===== src/rtl/gmii_rx_framer_if.sv =====
// GMII receive side plus the framed payload stream and frame counters.
// The master drives GMII receive data (PCS side); the slave is the framer.
interface gmii_rx_framer_if;
   logic [7:0]  rx_data;
   logic        rx_dv;
   logic        rx_er;
   logic [7:0]  m_data;
   logic        m_valid;
   logic        m_last;
   logic [2:0]  m_status;
   logic [15:0] good_frames;
   logic [15:0] bad_frames;

   modport master (
      output rx_data, rx_dv, rx_er,
      input  m_data, m_valid, m_last, m_status, good_frames, bad_frames
   );

   modport slave (
      input  rx_data, rx_dv, rx_er,
      output m_data, m_valid, m_last, m_status, good_frames, bad_frames
   );
endinterface


===== src/rtl/gmii_rx_framer.sv =====
// GMII receive framer: finds preamble/SFD, strips preamble, SFD and FCS,
// checks CRC-32, length and PHY errors, and pushes payload bytes out with a
// fixed 6-cycle latency. A 4-byte window plus a 1-byte hold keep the FCS
// from ever being emitted; the hold is flushed with m_last on the first
// rx_dv=0 sample. Good/bad frame counters wrap at 16 bits.
module gmii_rx_framer #(
   parameter int MIN_FRAME = 64,
   parameter int MAX_FRAME = 1518
) (
   input logic             clock,
   input logic             reset,
   gmii_rx_framer_if.slave bus
);

   typedef enum logic [1:0] {
      S_DROP     = 2'd0,
      S_IDLE     = 2'd1,
      S_PREAMBLE = 2'd2,
      S_PAYLOAD  = 2'd3
   } state_t;

   localparam logic [31:0] CRC_POLY    = 32'hEDB88320;
   localparam logic [31:0] CRC_RESIDUE = 32'hDEBB20E3;
   localparam logic [15:0] MIN_LEN     = 16'(MIN_FRAME);
   localparam logic [15:0] MAX_LEN     = 16'(MAX_FRAME);
   localparam logic [7:0]  PRE_BYTE    = 8'h55;
   localparam logic [7:0]  SFD_BYTE    = 8'hD5;

   // Reflected CRC-32, one whole byte per call, LSB first.
   function automatic logic [31:0] crc32_byte(input logic [31:0] crc, input logic [7:0] din);
      logic [31:0] c;
      c = crc ^ {24'h0, din};
      for (int i = 0; i < 8; i++) begin
         c = c[0] ? ((c >> 1) ^ CRC_POLY) : (c >> 1);
      end
      return c;
   endfunction

   // Byte count sticks at FFFF instead of wrapping.
   function automatic logic [15:0] sat_inc16(input logic [15:0] v);
      return (v == 16'hFFFF) ? v : v + 16'd1;
   endfunction

   state_t            state_q, state_d;
   logic [31:0]       crc_q, crc_d;
   logic [15:0]       cnt_q, cnt_d;
   logic              phy_err_q, phy_err_d;
   logic [3:0][7:0]   win_q, win_d;
   logic [3:0]        win_vld_q, win_vld_d;
   logic [7:0]        hold_q, hold_d;
   logic              hold_vld_q, hold_vld_d;
   logic [7:0]        m_data_q, m_data_d;
   logic              m_valid_q, m_valid_d;
   logic              m_last_q, m_last_d;
   logic [2:0]        m_status_q, m_status_d;
   logic [15:0]       good_q, good_d;
   logic [15:0]       bad_q, bad_d;
   logic [2:0]        frame_status;

   // State register; reset parks the FSM in DROP until the line goes idle.
   always_ff @(posedge clock) begin
      if (reset) state_q <= S_DROP;
      else       state_q <= state_d;
   end

   // Next-state decode on the sampled rx_dv/rx_data.
   always_comb begin
      state_d = state_q;
      case (state_q)
         S_DROP:     if (!bus.rx_dv) state_d = S_IDLE;
         S_IDLE:     if (bus.rx_dv)  state_d = (bus.rx_data == PRE_BYTE) ? S_PREAMBLE : S_DROP;
         S_PREAMBLE: begin
            if (!bus.rx_dv)                   state_d = S_IDLE;
            else if (bus.rx_data == PRE_BYTE) state_d = S_PREAMBLE;
            else if (bus.rx_data == SFD_BYTE) state_d = S_PAYLOAD;
            else                              state_d = S_DROP;
         end
         S_PAYLOAD:  if (!bus.rx_dv) state_d = S_IDLE;
         default:    state_d = S_DROP;
      endcase
   end

   // End-of-frame verdict from everything accumulated through the last byte.
   always_comb begin
      frame_status = {crc_q != CRC_RESIDUE, (cnt_q < MIN_LEN) || (cnt_q > MAX_LEN), phy_err_q};
   end

   // Output and datapath decode: window shift, hold flush, CRC, counters.
   always_comb begin
      crc_d      = crc_q;
      cnt_d      = cnt_q;
      phy_err_d  = phy_err_q;
      win_d      = win_q;
      win_vld_d  = win_vld_q;
      hold_d     = hold_q;
      hold_vld_d = hold_vld_q;
      m_data_d   = m_data_q;
      m_valid_d  = 1'b0;
      m_last_d   = 1'b0;
      m_status_d = 3'b000;
      good_d     = good_q;
      bad_d      = bad_q;
      case (state_q)
         S_PREAMBLE: begin
            if (bus.rx_dv && bus.rx_data == SFD_BYTE) begin
               crc_d      = 32'hFFFFFFFF;
               cnt_d      = 16'd0;
               phy_err_d  = 1'b0;
               win_vld_d  = 4'b0000;
               hold_vld_d = 1'b0;
            end
         end
         S_PAYLOAD: begin
            if (bus.rx_dv) begin
               crc_d      = crc32_byte(crc_q, bus.rx_data);
               cnt_d      = sat_inc16(cnt_q);
               if (bus.rx_er) phy_err_d = 1'b1;
               win_d      = {win_q[2:0], bus.rx_data};
               win_vld_d  = {win_vld_q[2:0], 1'b1};
               hold_d     = win_q[3];
               hold_vld_d = win_vld_q[3];
               if (hold_vld_q) begin
                  m_valid_d = 1'b1;
                  m_data_d  = hold_q;
               end
            end else begin
               // Frame ended: flush the hold as the last beat, or count a runt.
               if (hold_vld_q) begin
                  m_valid_d  = 1'b1;
                  m_last_d   = 1'b1;
                  m_data_d   = hold_q;
                  m_status_d = frame_status;
                  if (frame_status == 3'b000) good_d = good_q + 16'd1;
                  else                        bad_d  = bad_q + 16'd1;
               end else begin
                  bad_d = bad_q + 16'd1;
               end
               win_vld_d  = 4'b0000;
               hold_vld_d = 1'b0;
            end
         end
         default: begin
         end
      endcase
   end

   // Control and output flops; reset discards any frame in flight.
   always_ff @(posedge clock) begin
      if (reset) begin
         crc_q      <= 32'hFFFFFFFF;
         win_vld_q  <= 4'b0000;
         hold_vld_q <= 1'b0;
         m_data_q   <= 8'h00;
         m_valid_q  <= 1'b0;
         m_last_q   <= 1'b0;
         m_status_q <= 3'b000;
         good_q     <= 16'd0;
         bad_q      <= 16'd0;
      end else begin
         crc_q      <= crc_d;
         win_vld_q  <= win_vld_d;
         hold_vld_q <= hold_vld_d;
         m_data_q   <= m_data_d;
         m_valid_q  <= m_valid_d;
         m_last_q   <= m_last_d;
         m_status_q <= m_status_d;
         good_q     <= good_d;
         bad_q      <= bad_d;
      end
   end

   // Data flops; always re-initialised at SFD so they need no reset.
   always_ff @(posedge clock) begin
      cnt_q     <= cnt_d;
      phy_err_q <= phy_err_d;
      win_q     <= win_d;
      hold_q    <= hold_d;
   end

   assign bus.m_data      = m_data_q;
   assign bus.m_valid     = m_valid_q;
   assign bus.m_last      = m_last_q;
   assign bus.m_status    = m_status_q;
   assign bus.good_frames = good_q;
   assign bus.bad_frames  = bad_q;

endmodule


===== src/flat_wrapper.sv =====
// flat-port wrapper written by rule: the top's interface ports become plain ports
module gmii_rx_framer_flat 
#(
   parameter int MIN_FRAME = 64,
   parameter int MAX_FRAME = 1518
)
  (clock, reset, bus_rx_data, bus_rx_dv, bus_rx_er, bus_m_data, bus_m_valid, bus_m_last, bus_m_status, bus_good_frames, bus_bad_frames);
  gmii_rx_framer_if bus_i ();
  input logic clock;
  input logic reset;
  input wire logic [$bits(bus_i.rx_data)-1:0] bus_rx_data;
  input wire logic [$bits(bus_i.rx_dv)-1:0] bus_rx_dv;
  input wire logic [$bits(bus_i.rx_er)-1:0] bus_rx_er;
  output wire logic [$bits(bus_i.m_data)-1:0] bus_m_data;
  output wire logic [$bits(bus_i.m_valid)-1:0] bus_m_valid;
  output wire logic [$bits(bus_i.m_last)-1:0] bus_m_last;
  output wire logic [$bits(bus_i.m_status)-1:0] bus_m_status;
  output wire logic [$bits(bus_i.good_frames)-1:0] bus_good_frames;
  output wire logic [$bits(bus_i.bad_frames)-1:0] bus_bad_frames;
  assign bus_i.rx_data = bus_rx_data;
  assign bus_i.rx_dv = bus_rx_dv;
  assign bus_i.rx_er = bus_rx_er;
  assign bus_m_data = bus_i.m_data;
  assign bus_m_valid = bus_i.m_valid;
  assign bus_m_last = bus_i.m_last;
  assign bus_m_status = bus_i.m_status;
  assign bus_good_frames = bus_i.good_frames;
  assign bus_bad_frames = bus_i.bad_frames;
  gmii_rx_framer #(.MIN_FRAME(MIN_FRAME), .MAX_FRAME(MAX_FRAME)) u_core (.clock(clock), .reset(reset), .bus(bus_i));
endmodule

===== config.mk =====
export PLATFORM = ihp-sg13g2
export DESIGN_NAME = gmii_rx_framer_flat
export DESIGN_NICKNAME = d
export VERILOG_FILES = /design/src/rtl/gmii_rx_framer_if.sv /design/src/rtl/gmii_rx_framer.sv /design/src/flat_wrapper.sv
export SDC_FILE = /design/constraint.sdc
export NUM_CORES = 1
export LEC_CHECK = 0
export BUFFER_PORTS_ARGS = -buffer_cell sg13g2_buf_2
export CELL_PAD_IN_SITES_DETAIL_PLACEMENT = 1
export CELL_PAD_IN_SITES_GLOBAL_PLACEMENT = 1
export CORE_MARGIN = 22
export CORE_UTILIZATION = 35
export DETAILED_ROUTE_END_ITERATION = 8
export GPL_ROUTABILITY_DRIVEN = 0
export PLACE_DENSITY = 0.62
export SYNTH_ARGS = -nofsm -noshare
export SYNTH_HDL_FRONTEND = slang
export SYNTH_SLANG_ARGS = --single-unit

===== constraint.sdc =====
create_clock -name clock -period 4.7 [get_ports clock]
set_input_delay 0.94 -clock clock [delete_from_list [all_inputs] [get_ports clock]]
set_output_delay 0.94 -clock clock [all_outputs]
set_load 0.02 [all_outputs]

==> reports/metrics.yaml <==
fmax_mhz: 418.6
violations: "max-fanout violations"
drive_above_1_share_pct: 10.91
syn2layout_area_growth_pct: 23.62
grt_pass1_wl_um: 39470
cts_resized: 0
setup_viol: 0
antenna_cells: 0
outcome: "finished, violations left"
core_sq_um: 36290
clkSinkCount: 141
avgSynthCellArea_sq_um: 17.82
yosys.area.top_type: "dfrbpq_1"
fanout_violations: 1
wl_metal2_um: 13530
antenna_found_initial: 0
rsz0062_at_grt: "false"
wl_metal4_um: 180
fp.dieArea_sq_um: 55890
wl_metal3_um: 11070
switching_share_pct: 16.02
synth_area_sq_um: 12960
r2r_slack_ns: 2.51
drtPass1Iterations: 4
slew_viol_final: 0
numCtsBuffers: 49
worstSetupEndpoint: "u_core.crc_q[0]"
hold_violations: 0
cts_buffer_depth: 3
critPathLaunchType: "input port"
seqPwrFrac_pct: 50.5
die_h_um: 236.4
r2r-end: "u_core.bus.good_frames[6]"
hpwl_um: 18680
ys_seq_elements: 141
vias: 5438
powerDensity_nw_per_um2: 195.5
pin_count: 57
path_clk_slew_ns: 0.03
reg2reg_from: "u_core.crc_q[11]"
required_ns: 4.95
clockPowerShare_pct: 46.5
multi_input_area_sq_um: 5574
finalSetupTns_ns: 0
wl_per_cell_um: 25.26
drtIter0Drc: 208
synth_top_area_share_pct: 53.31
routed_wl_um: 24780
numPortBuffers: 56
via_per_inst: 5.543
grt-ovfl-total: 0
cts_hold_buf: 0
worst-path-max-fanout: 8
final_cells: 981
r2r_cells: 7
grt_usage_pct: 6.110
nFillCells: 2452
slew_headroom_pct: 80.64
synth_cell_types: 29
ys_top_cells_by_area: "dfrbpq_1, xnor2_1, mux2_1, nand2_1, o21ai_1"
hp-class: "flop to flop"
holdWs_ns: 0.2943
ys_seq_area_share_pct: 53.31
synth_common_cells: "dfrbpq_1, nand2_1, xnor2_1"
die_width_um: 236.4
cp.arrival_ns: 2.64
min_period_ns: 2.389
grt_max_degree: 17
grt_pass1_vias: 5973
skew_ns: 0.006152
insertion_delay_ns: 0.37
dp.cells: 919
synthCells: 727
endpoint_kind: "flop"
vdd_drop_max_v: 0.004234
yosys.cell_count.top_type: "dfrbpq_1"
ant_nets: 0
postCtsSetupRepairBufs: 0
drc: 0
finalNetCount: 982
startpoint: "bus_rx_data[5]"
ys_warn_count: 1
ys.flop_type: "dfrbpq_1"
cts-root-buf: "buf_8"
p_leak_nw: 1275
power.total_w: 0.003132
initial_core_util_pct: 35.71
tap-cell-count: 0
period_share_pct: 50.82
cts-htree-levels: 5
rows: 50
worst_pin_slew_ns: 0.4854
p_sw_w: 0.0005018
cap_violations: 0
seqCellArea_sq_um: 6907
p_int_w: 0.002629
cts_tree: "built"
power_frac_comb_pct: 3.0
path_class: "input port to flop"
[worst min path at each step]
stage,slack (ns),depth (start not counted),end,startpoint
floorplan,0.26,1,u_core.bus.m_status[0],u_core.phy_err_q
global placement,0.28,2,u_core.bus.m_data[6],u_core.hold_q[6]
detailed placement,0.29,2,u_core.bus.m_data[7],u_core.bus.m_data[7]
CTS,0.30,1,u_core.win_q[17],u_core.win_q[9]
global route,0.31,1,u_core.win_q[17],u_core.win_q[9]
finish,0.29,2,u_core.bus.m_data[7],u_core.bus.m_data[7]
[layout by cell type (no fill, tap or decap), drive strengths merged, types with 15 or more instances in the layout]
cell and count:
a21oi 38, and2 18, buf 151, dfrbpq 141, inv 31, mux2 48
nand2 71, nand3 37, nand4 28, nor2 59, nor2b 18, o21ai 53
or3 15, tiehi 141, xnor2 61
[layer usage]
layer,up-vias,global-route usage [%],share of wire (%)
Metal5,-,0,0
Metal4,0,0.007941,0.73
Metal3,35,9.803,45
Metal2,2441,15.22,55
Metal1,2962,-,-
[cell families (layout without fill, tap and decap cells)]
kind of cell / count (synthesis) / after routing / synth area share [%]
simple gates: 289 / 289 / 20.19
flops: 141 / 141 / 53.31
compound gates: 105 / 105 / 7.699
xor+xnor: 75 / 75 / 8.401
buf+inv: 68 / 182 / 3.627
mux: 48 / 48 / 6.721
other cells: 1 / 141 / 0.05601
[power by group through the flow]
| stage | combinational (W) | clock [W] | sequential, W |
|---|---|---|---|
| 4_1_cts | 0.0000914 | 0.00148 | 0.00158 |
| 2_1_floorplan | 0.0000679 | 0 | 0.00159 |
| 5_1_grt | 0.000104 | 0.00154 | 0.00158 |
| 6_report | 0.0000930 | 0.00146 | 0.00158 |
| 3_3_place_gp | 0.0000917 | 0 | 0.00159 |
| 3_5_place_dp | 0.0000897 | 0 | 0.00159 |
[worst max-delay path: stages]
cell and delay (ns):
buf_2 0.07, nand2b_1 0.10, nor4_2 0.33, a21o_1 0.29
and2_1 0.15, buf_1 0.19, buf_1 0.23, buf_1 0.21
o21ai_1 0.09, nand2_1 0.04
[state kept, by name, indices dropped and copies added, names as in the netlist, 3 cells and up]
name	count
u_core.bus.bad_frames	16
u_core.bus.m_data	8
u_core.bus.m_status	3
u_core.hold_q	8
u_core.bus.good_frames	16
u_core.win_q	32
u_core.crc_q	32
u_core.win_vld_q	4
u_core.cnt_q	16
[through the flow]
step | area, sq um | utilization [%] | setup WS, ns
floorplan | 13970 | - | 2.485
global placement | 14440 | 39.81 | 2.006
detailed placement | 14440 | 39.81 | 1.920
CTS | 16020 | 44.15 | 2.323
finish | 16020 | 44.15 | 2.311
global route | 16020 | 44.15 | 2.112
[layout make-up]
class / instances / area share [%]
Clock buffer: 49 / 9.390
Clock inverter: 13 / 0.4417
Inverter: 18 / 0.6116
Multi-Input combinational cell: 517 / 34.79
Sequential cell: 141 / 43.12
Tie cell: 141 / 6.388
Timing Repair Buffer: 102 / 5.255
No activity file was read; power rests on OpenSTA's default activity.
